==> src/rtl/spm_product_collector_pkg.sv <==
// Shared definitions for the SPM product collector: state encoding and default width.
// No logic; used only for types and constants.
// No flow control.
package spm_product_collector_pkg;

    // Default SPM operand width; the product is twice this wide.
    localparam int SPM_WIDTH = 32;
    localparam int SPM_PW    = 2 * SPM_WIDTH;

    // Collector states: waiting for start, shifting beats in, holding a finished product.
    typedef enum logic [1:0] {
        S_IDLE    = 2'd0,
        S_COLLECT = 2'd1,
        S_DONE    = 2'd2
    } spm_state_e;

endpackage

==> src/rtl/spm_product_collector.sv <==
// Collects the LSB-first serial SPM product into a parallel register and offers it via valid/ready.
// Latency: prod_valid rises one cycle after the PW-th accepted beat.
// Backpressure: product held in DONE until prod_ready; beats arriving outside COLLECT are dropped and flagged.
module spm_product_collector
    import spm_product_collector_pkg::*;
#(
    parameter int WIDTH = SPM_WIDTH
) (
    input  logic                 clk,
    input  logic                 rst_n,
    input  logic                 start,
    input  logic                 bit_in,
    input  logic                 bit_valid,
    output logic [2*WIDTH-1:0]   prod_out,
    output logic                 prod_valid,
    input  logic                 prod_ready,
    output logic                 busy,
    output logic                 overrun
);

    localparam int PW    = 2 * WIDTH;
    localparam int CNT_W = $clog2(PW);

    localparam logic [CNT_W-1:0] LAST_BEAT = CNT_W'(PW - 1);

    spm_state_e        state_q, state_d;
    logic [PW-1:0]     shreg_q, shreg_d;
    logic [CNT_W-1:0]  cnt_q,   cnt_d;
    logic [PW-1:0]     prod_q,  prod_d;
    logic              overrun_q, overrun_d;

    // A start in DONE only counts when the held product is being taken the same cycle.
    logic              start_acc;
    logic [PW-1:0]     shreg_shift;

    assign start_acc   = start && ((state_q != S_DONE) || prod_ready);
    assign shreg_shift = {bit_in, shreg_q[PW-1:1]};

    // Next-state for FSM, shift register, beat counter, product register and overrun flag.
    always_comb begin
        state_d   = state_q;
        shreg_d   = shreg_q;
        cnt_d     = cnt_q;
        prod_d    = prod_q;
        overrun_d = overrun_q;

        if (start_acc) begin
            // Any accepted start (re)arms collection from a clean slate, including abort mid-product.
            state_d   = S_COLLECT;
            shreg_d   = '0;
            cnt_d     = '0;
            overrun_d = 1'b0;
        end else begin
            case (state_q)
                S_IDLE: begin
                    if (bit_valid) begin
                        overrun_d = 1'b1;
                    end
                end
                S_COLLECT: begin
                    if (bit_valid) begin
                        shreg_d = shreg_shift;
                        cnt_d   = cnt_q + CNT_W'(1);
                        if (cnt_q == LAST_BEAT) begin
                            prod_d  = shreg_shift;
                            cnt_d   = '0;
                            state_d = S_DONE;
                        end
                    end
                end
                S_DONE: begin
                    if (prod_ready) begin
                        state_d = S_IDLE;
                    end
                    // Beats here are never merged into the held product.
                    if (bit_valid) begin
                        overrun_d = 1'b1;
                    end
                end
                default: begin
                    state_d = S_IDLE;
                end
            endcase
        end
    end

    // FSM state register.
    always_ff @(posedge clk or negedge rst_n) begin
        if (!rst_n) begin
            state_q <= S_IDLE;
        end else begin
            state_q <= state_d;
        end
    end

    // Shift register and beat counter.
    always_ff @(posedge clk or negedge rst_n) begin
        if (!rst_n) begin
            shreg_q <= '0;
            cnt_q   <= '0;
        end else begin
            shreg_q <= shreg_d;
            cnt_q   <= cnt_d;
        end
    end

    // Completed product and sticky overrun flag.
    always_ff @(posedge clk or negedge rst_n) begin
        if (!rst_n) begin
            prod_q    <= '0;
            overrun_q <= 1'b0;
        end else begin
            prod_q    <= prod_d;
            overrun_q <= overrun_d;
        end
    end

    assign prod_out   = prod_q;
    assign prod_valid = (state_q == S_DONE);
    assign busy       = (state_q == S_COLLECT);
    assign overrun    = overrun_q;

endmodule

==> config.mk <==
export PLATFORM = ihp-sg13g2
export DESIGN_NAME = spm_product_collector
export DESIGN_NICKNAME = d
export VERILOG_FILES = /design/src/rtl/spm_product_collector_pkg.sv /design/src/rtl/spm_product_collector.sv
export SDC_FILE = /design/constraint.sdc
export NUM_CORES = 1
export LEC_CHECK = 0
export BUFFER_PORTS_ARGS = -buffer_cell sg13g2_buf_4
export CORE_MARGIN = 35
export CORE_UTILIZATION = 35
export DETAILED_ROUTE_END_ITERATION = 7
export GPL_TIMING_DRIVEN = 1
export HOLD_SLACK_MARGIN = 0.08
export PLACE_DENSITY = 0.63
export SLEW_MARGIN = 10
export SYNTH_ARGS = -nofsm -noshare
export SYNTH_HDL_FRONTEND = slang
export SYNTH_SLANG_ARGS = --single-unit
==> constraint.sdc <==
create_clock -name clk -period 1.1 [get_ports clk]
set_input_delay 0.055 -clock clk [delete_from_list [all_inputs] [get_ports clk]]
set_output_delay 0.055 -clock clk [all_outputs]
set_load 0.05 [all_outputs]
==> flow_summary.ini, run 1 <==
[setup_path]
criticalPathCategory = reg2reg
crit_path_end_kind = register
cp_num_buf_inv = 2
required_ns = 1.35
cpMaxStageDelayCell = dfrbpq_1
arrival_ns = 1.37
critical_path.max_stage_delay_ns = 0.18
cp_max_fo = 8
cp_top_family = simple AND/OR/NAND/NOR gates
worstPathCellList = and4_1, nand3_1, nor2_2, buf_8, buf_16, mux2_1
worstSetupStartpointType = register

[synthesis]
synth_ff_type = dfrbpq_1
yosys_warnings = 1
ys_seq_elements = 136
synth_nets = 453
yosysMostFrequentCell = dfrbpq_1
syn_area_per_cell_um2 = 22.0
synth.cell_area_um2 = 9820
synth_cell_types = 21
yosys.area.top_type = dfrbpq_1
ys_seq_area_share_pct = 67.8
syn_inst = 447
synth_top_cell_area_share_pct = 67.8
synth_area_leaders = dfrbpq_1 (68%), mux2_1 (12%), o21ai_1 (5.8%), nand2_1 (4.7%), inv_1 (3.6%)
yosys-top-cells-count = dfrbpq_1 (136), inv_1 (65), mux2_1 (64)

[timing]
max_freq_ghz = 0.891
final-setup-viol-count = 21
timing.final.crit_period_ns = 1.12
max_slew_margin_pct = 87.6
rsz0062_at_grt = yes
timing.final.crit_share_pct = 102
holdWs_ns = 0.271
worst_slack_ns = -0.0226
slew_violations = 0
tightest_slew_ns = 0.312
tns_ns = -0.136
drv_fanout = 1
final_hold_viol_count = 0
fin_skew_ns = 0.0135

[global_routing]
grt_max_degree = 17
antenna_found_initial = 0
grt_pass1_wl_um = 27500
overflow = 0
grt_pass1_vias = 3903
grtUsageTotal_pct = 4.33

[detailed_routing]
wire_per_inst_um = 28.0
drc = 0
drtIter0Drc = 95
firstDrtPassIters = 4
vias_per_cell = 5.51
num_vias = 3553
drt_wl_total_um = 18100
antenna_left = 0

[floorplan]
die_w_um = 238
start_util_pct = 36.2
ioPinCount = 73
placementRows = 43
dieArea_um2 = 56400
die-height_um = 238
core_area_um2 = 27200
taps = 0

[cells_and_area]
n_antenna_cell = 0
area_growth_pct = 36.7
nets = 645
design_area_um2 = 13400
drive_above_1_share_pct = 26.2

[cts]
clk_latency_ns = 0.37
cts_max_level = 5
cts_tree = built
clockRootBuffer = buf_8
clk_path_buf_depth = 3
numCtsBuffers = 49
path_clk_slew_ns = 0.03
clock_sinks = 136

[power_and_ir_drop]
power_leakage_uw = 0.982
peakVddDrop_v = 0.0156
p_per_area_nw_per_um2 = 971
comb_power_share_pct = 1.7
p_seq_share_pct = 51.4
power.switching_uw = 1930
internal_power_uw = 11100
clkPwrFrac_pct = 46.9
p_sw_share_pct = 14.8

[placement]
place_congestion = 0.497
placed_area_um2 = 11300
numPortBuffers = 72
dp_hpwl_um = 13000

[job]
cap_violations = 0

[status]
run_status = finished, violations left
violations = max-fanout violations, negative setup slack

[min_path]
holdCritPathClass = in2reg
layout by cell type (no fill, tap or decap), drive strengths merged, types with 2 or more instances in the layout:
cell type | synthesis | routed
or2 | 3 | 3
dfrbpq | 136 | 136
xor2 | 4 | 4
nand3 | 3 | 3
nor2b | 5 | 5
dlygate4sd3 | 0 | 5
a21o | 2 | 2
inv | 65 | 73
mux2 | 64 | 64
xnor2 | 2 | 2
nand4 | 3 | 3
nand2 | 63 | 63
o21ai | 63 | 63
buf | 21 | 206
nor2 | 9 | 9
flip-flops by register name, summed over array words and instances, names as in the netlist:
| register | flops |
|---|---|
| cnt_q | 6 |
| overrun | 1 |
| prod_out | 64 |
| shreg_q | 63 |
| state_q | 2 |
final timing paths:
path                            startpoint           end  slack (ns)  cells after the start
worst max-delay path              cnt_q[1]  prod_out[52]       -0.02                      6
worst min-delay path                bit_in  prod_out[63]        0.27                      3
worst max register to register    cnt_q[1]  prod_out[52]       -0.02                      6
worst min register to register  shreg_q[1]    shreg_q[1]        0.28                      2
max in group asynchronous            rst_n   prod_out[8]        0.36                      4
min in group asynchronous            rst_n   shreg_q[48]        0.40                      3
cell type report:
type / count / area [um^2]
multi-input combinational: 225 / 2550
sequential: 136 / 6670
inverter: 65 / 354
clock inverter: 8 / 43.5
fill: 1466 / 13700
timing repair buffer: 162 / 2310
clock buffer: 49 / 1500
kinds of logic (layout without fill, tap and decap cells):
family	Yosys count	after routing	synth area share (%)
AOI/OAI and AO/OA	67	67	6.28
xor gates and xnor gates	6	6	0.887
and+or+nand+nor	88	88	6.98
DFF	136	136	67.8
muxes	64	64	11.8
buffers and inverters	86	284	6.19
stage by stage:
| stage | power [uW] | setup WS, ns | utilization, % | std cells |
|---|---|---|---|---|
| detailed placement | 6940 | -0.0684 | 41.6 | 571 |
| CTS | 13100 | -0.0198 | 48.2 | 643 |
| global route | 13400 | -0.0998 | 49.5 | 645 |
| floorplan | 6820 | -0.0138 | - | 447 |
| finish | 13000 | -0.0226 | 49.5 | 645 |
| global placement | 6940 | -0.0333 | 41.6 | 571 |
repair_timing:
action	CTS	global route
endpoints found under the setup margin	84	125
hold buffers	5	0
pin swaps	4	3
setup buffers	10	2
gates resized for setup	16	37
hold endpoints to repair	35	0
worst register-to-register path, stage by stage (launching register included):
cell	delay, ns
dfrbpq_1	0.18
and4_1	0.17
nand3_1	0.09
nor2_2	0.15
buf_8	0.15
buf_16	0.10
mux2_1	0.16
power by group through the flow:
stage	sequential [uW]	clock, uW	combinational (uW)
CTS	6710	6190	199
floorplan	6770	0	51.4
finish	6710	6120	216
detailed placement	6760	0	183
global placement	6760	0	178
global route	6710	6450	238
layer usage:
metal / global-route usage [%] / share of wire [%] / wire length (um) / vias to the layer above
Metal5: 0 / 0 / 0 / -
Metal4: 0 / 1.0 / 181 / 0
Metal1: - / - / - / 1945
Metal3: 7.04 / 44 / 8040 / 24
Metal2: 10.6 / 55 / 9850 / 1584
No activity file was read; power rests on OpenSTA's default activity.
==> inputs of run 2 (changes only) <==
--- a/config.mk
+++ b/config.mk
@@ -5,13 +5,13 @@
 export SDC_FILE = /design/constraint.sdc
 export NUM_CORES = 1
 export LEC_CHECK = 0
+export ABC_AREA = 1
 export BUFFER_PORTS_ARGS = -buffer_cell sg13g2_buf_4
 export CORE_MARGIN = 35
 export CORE_UTILIZATION = 35
 export DETAILED_ROUTE_END_ITERATION = 7
 export GPL_TIMING_DRIVEN = 1
 export HOLD_SLACK_MARGIN = 0.08
-export PLACE_DENSITY = 0.63
 export SLEW_MARGIN = 10
 export SYNTH_ARGS = -nofsm -noshare
 export SYNTH_HDL_FRONTEND = slang
==> flow_summary.ini, run 2 <==
[setup_path]
cp_top_family = buffers and inverters
crit_path_end_kind = register
required_ns = 1.33
worstPathCellList = buf_8, nor2_2, nand2_2, inv_4, nand2_2, inv_2, nand2_2, buf_2, buf_8, buf_16, o21ai_1
worstSetupStartpointType = register
criticalPathCategory = reg2reg
cp_num_buf_inv = 6
cp_common_cell = nand2_2
cp_max_fo = 8
arrival_ns = 1.40
cpMaxStageDelayCell = dfrbpq_2
critical_path.max_stage_delay_ns = 0.20

[status]
violations = max-fanout violations, negative setup slack
run_status = finished, violations left

[global_routing]
grt_pass1_vias = 4459
grt_max_degree = 17
antenna_found_initial = 0
overflow = 0
grtUsageTotal_pct = 4.53
grt_pass1_wl_um = 29900

[cells_and_area]
area_growth_pct = 40.0
drive_above_1_share_pct = 28.1
nets = 746
largest_reg_flops = 64
utilization_pct = 50.8
n_antenna_cell = 0
layout_commonest_cell = dfrbpq_1
layout_common_cells = dfrbpq_1 (134), o21ai_1 (131), nand2_1 (116), inv_1 (79), buf_4 (78)

[synthesis]
synth.cell_area_um2 = 9870
syn_inst = 534
yosys.area.top_type = dfrbpq_1
ys_seq_elements = 136
yosysMostFrequentCell = dfrbpq_1
synth_area_leaders = dfrbpq_1 (68%), o21ai_1 (12%), nand2_1 (9.9%), inv_1 (4.0%), buf_4 (1.9%)
synth_nets = 540
synth_top_cell_area_share_pct = 67.5
syn_area_per_cell_um2 = 18.5
yosys_warnings = 1
ys_seq_area_share_pct = 67.5
synth_cell_types = 18
yosys-top-cells-count = dfrbpq_1 (136), nand2_1 (135), o21ai_1 (131)
synth_ff_type = dfrbpq_1

[floorplan]
placementRows = 43
taps = 0
die_w_um = 238
ioPinCount = 73
die-height_um = 238
core_area_um2 = 27200
start_util_pct = 36.2
dieArea_um2 = 56600

[timing]
final_hold_viol_count = 0
timing.final.crit_share_pct = 106
timing.final.crit_period_ns = 1.17
fin_skew_ns = 0.0121
max_freq_ghz = 0.856
drv_fanout = 1
final-setup-viol-count = 46
worst_slack_ns = -0.0681
holdWs_ns = 0.245
rsz0062_at_grt = yes
tightest_slew_ns = 0.245
slew_violations = 0
max_slew_margin_pct = 90.2

[placement]
dp_hpwl_um = 14300
pre_cts_slack_ns = -0.123
place_congestion = 0.503
numPortBuffers = 72

[detailed_routing]
drt_wl_total_um = 19400
drc = 0
route.metal3.wl_um = 8010
vias_per_cell = 5.50
wl_metal2_um = 11300
antenna_left = 0
drtIter0Drc = 161
wire_per_inst_um = 26.0
topRoutingLayerUsed = Metal4
firstDrtPassIters = 4
num_vias = 4111
metal4_length_um = 140

[power_and_ir_drop]
finalPower_uw = 13100
power_leakage_uw = 0.959
peakVddDrop_v = 0.0140
p_per_area_nw_per_um2 = 949

[cts]
clk_path_buf_depth = 3
clockRootBuffer = buf_8
clk_latency_ns = 0.37
path_clk_slew_ns = 0.02
cts_tree = built
clock_sinks = 136
cts_max_level = 5
numCtsBuffers = 49

[min_path]
holdCritPathClass = in2reg

[job]
cap_violations = 0
## run 2: cell count changes in the layout (fill, tap and decap cells not counted), moves of 4 or more
| cell | before | now |
|---|---|---|
| inv_1 | 73 | 79 |
| nand2_2 | 0 | 23 |
| xor2_1 | 4 | 0 |
| inv_2 | 0 | 4 |
| buf_16 | 21 | 27 |
| a21oi_1 | 1 | 5 |
| buf_2 | 15 | 22 |
| o21ai_1 | 63 | 131 |
| nor2b_1 | 4 | 0 |
| nand2_1 | 63 | 116 |
| mux2_1 | 64 | 0 |
| buf_1 | 41 | 52 |
## run 2: cell type report
cell class / instances / area, um^2
flip-flops and latches: 136 / 6670
multi-input cells: 294 / 2510
repair buffers: 183 / 2660
clock buffers: 50 / 1510
clock inverters: 8 / 43.5
inverters: 76 / 426
fillers: 1473 / 13400
## run 2: repair_timing
item / CTS / global route
setup endpoints to repair: 91 / 130
setup buffers: 21 / 4
hold buffers: 5 / 0
pin swaps: 8 / 16
endpoints found under the hold margin: 20 / 0
resized for setup: 44 / 58
## run 2: cell families after synthesis
family	Yosys count	synth area share (%)
XOR/XNOR	1	0.147
AO/OA/AOI/OAI	136	12.5
flip-flops	136	67.5
AND/OR/NAND/NOR	157	12.1
buffers and inverters	104	7.72
## run 2: through the flow
stage          instances  instance area (um^2)  setup TNS, ns
3_3_place_gp         664                 11300       -0.00914
6_report             747                 13800          -1.40
4_1_cts              750                 13400         -0.152
2_1_floorplan        534                  9920          -7.34
5_1_grt              747                 13800          -5.74
3_5_place_dp         666                 11300          -2.59
## run 2: where the power goes
group / internal [uW] / switching (uW)
sequential: 6710 / 7.16
combinational: 99.8 / 173
clock: 4340 / 1790
total: 11200 / 1970
## run 2: final timing paths
kind | from | to | slack, ns | cells after the start
max | state_q[1] | prod_out[8] | -0.07 | 11
min | bit_in | shreg_q[63] | 0.25 | 4
max reg2reg | state_q[1] | prod_out[8] | -0.07 | 11
min reg2reg | shreg_q[14] | shreg_q[13] | 0.28 | 2
max in group asynchronous | rst_n | prod_out[16] | 0.29 | 4
min in group asynchronous | rst_n | prod_out[57] | 0.40 | 3
## run 2: worst min-delay path, stage by stage
cell and delay, ns:
dlygate4sd3_1 0.36, buf_4 0.08, nand2_1 0.04, o21ai_1 0.04
## run 2: routing by layer
metal   GRT usage [%]  up-vias
Metal4              0        0
Metal3           7.26       34
Metal2           11.3     1842
Metal5              0        -
Metal1              -     2235
==> inputs of run 3 (changes only) <==
==> constraint.sdc (replaced) <==
create_clock -name clk -period 1.2 [get_ports clk]
set_input_delay 0.06 -clock clk [delete_from_list [all_inputs] [get_ports clk]]
set_output_delay 0.06 -clock clk [all_outputs]
set_load 0.05 [all_outputs]
==> flow_summary.ini, run 3 (synthesis results as in run 2) <==
[floorplan]
placementRows = 43
taps = 0
dieArea_um2 = 56600
start_util_pct = 36.2
ioPinCount = 73
core_area_um2 = 27200
die-height_um = 238
die_w_um = 238

[power_and_ir_drop]
clkPwrFrac_pct = 46.6
p_per_area_nw_per_um2 = 884
p_sw_share_pct = 15.0
comb_power_share_pct = 2.0
power.switching_uw = 1800
internal_power_uw = 10200
power_leakage_uw = 0.968
finalPower_uw = 12000
peakVddDrop_v = 0.0127
p_seq_share_pct = 51.4

[min_path]
hp-start = shreg_q[28]
holdPathEnd = shreg_q[27]
holdCritPathClass = reg2reg
holdPathStages = 2

[timing]
timing.final.crit_share_pct = 96.9
max_freq_ghz = 0.860
rsz0062_at_grt = yes
timing.final.crit_period_ns = 1.16
final_hold_viol_count = 0
slew_violations = 0
drv_fanout = 1
fin_skew_ns = 0.00550
max_slew_margin_pct = 90.3
final-setup-viol-count = 0
tightest_slew_ns = 0.242

[setup_path]
reg2reg_setup_slack_ns = 0.04
timing.rr.start = state_q[1]
required_ns = 1.43
worstRegToRegCells = 11
cp_max_fo = 6
worstSetupStartpointType = register
crit_path_end_kind = register
criticalPathCategory = reg2reg
rr_endpoint = prod_out[40]
arrival_ns = 1.39

[global_routing]
grtUsageTotal_pct = 4.53
grt_max_degree = 17
antenna_found_initial = 0
grt_pass1_vias = 4340
grt_pass1_wl_um = 30000
overflow = 0

[job]
cap_violations = 0

[cells_and_area]
drive_above_1_share_pct = 24.5
largest_reg_flops = 64
design_area_um2 = 13600
layout_common_cells = nand2_1 (133), dfrbpq_1 (132), o21ai_1 (131), buf_4 (79), inv_1 (78)
n_fill_cell = 1496
utilization_pct = 49.9
area_growth_pct = 37.6
layout_commonest_cell = nand2_1
nets = 743
n_antenna_cell = 0

[cts]
numCtsBuffers = 49
clock_sinks = 136
cts_tree = built
clockRootBuffer = buf_8
clk_path_buf_depth = 3
clk_latency_ns = 0.37
cts_max_level = 5
path_clk_slew_ns = 0.02

[detailed_routing]
drt_wl_total_um = 19600
firstDrtPassIters = 4
vias_per_cell = 5.59
num_vias = 4151
wl_metal2_um = 11200
route.metal3.wl_um = 8260
wire_per_inst_um = 26.3
metal4_length_um = 74
drtIter0Drc = 153
antenna_left = 0
drc = 0

[status]
run_status = finished, violations left
violations = max-fanout violations

[placement]
dp_hpwl_um = 14400
placed_area_um2 = 11500
place_congestion = 0.508
numPortBuffers = 72
==> run 3: cell count changes in the layout (fill, tap and decap cells not counted), moves of 2 or more <==
cell	change
buf_8	-8
dfrbpq_1	-2
inv_4	+2
buf_2	-6
buf_1	+9
nand2_1	+17
nand2_2	-17
dfrbpq_2	+2
==> run 3: cell type report <==
cell class	count	area, um^2	area share, %
sequential	136	6670	49.1
timing repair buffer	180	2470	18.2
multi-input combinational	294	2450	18.1
clock buffer	49	1500	11.1
inverter	76	435	3.21
clock inverter	8	43.5	0.321
==> run 3: timing repair <==
action | 4_1_cts | 5_1_grt
setup endpoints to repair | 35 | 79
endpoints found under the hold margin | 32 | 0
setup buffers | 0 | 13
pin swaps | 1 | 17
hold buffers | 6 | 0
resized for setup | 5 | 35
==> run 3: critical path, stage by stage, from the launching register on <==
cell	delay (ns)
dfrbpq_2	0.20
inv_2	0.04
nor3_2	0.12
inv_2	0.05
nand2_2	0.04
nand2_2	0.07
inv_4	0.05
nand2_2	0.08
buf_8	0.12
buf_16	0.09
buf_16	0.07
o21ai_1	0.10
==> run 3: worst max path at each step <==
| stage | from | to | slack [ns] | cells after the start |
|---|---|---|---|---|
| after floorplan | state_q[0] | shreg_q[10] | 0.004 | 10 |
| after global placement | state_q[1] | shreg_q[37] | -0.01 | 9 |
| after detailed placement | state_q[1] | shreg_q[37] | -0.07 | 9 |
| after CTS | state_q[1] | prod_out[40] | 0.001 | 11 |
| after global routing | state_q[1] | prod_out[27] | -0.05 | 11 |
| final | state_q[1] | prod_out[40] | 0.04 | 11 |
==> run 3: power groups by stage <==
stage                     clock network [uW]  logic (uW)  registers (uW)
after CTS                               5640         235            6160
after floorplan                            0        77.0            6210
final                                   5590         241            6160
after detailed placement                   0         220            6210
after global routing                    5860         265            6160
after global placement                     0         214            6210
==> run 3: per-stage QoR <==
step	instances	hold WS [ns]	setup TNS [ns]	worst slack (ns)
2_1_floorplan	534	0.157	0	0.00441
3_3_place_gp	667	0.240	-0.0630	-0.0149
3_5_place_dp	667	0.240	-0.602	-0.0695
4_1_cts	730	0.233	0	0.00144
5_1_grt	743	0.284	-0.956	-0.0484
6_report	743	0.281	0	0.0374
==> run 3: per-layer routing <==
metal / global-route usage (%) / vias up / share of wire (%)
Metal5: 0 / - / 0
Metal4: 0 / 0 / 0.38
Metal3: 7.13 / 23 / 42
Metal2: 11.4 / 1892 / 57
Metal1: - / 2236 / -
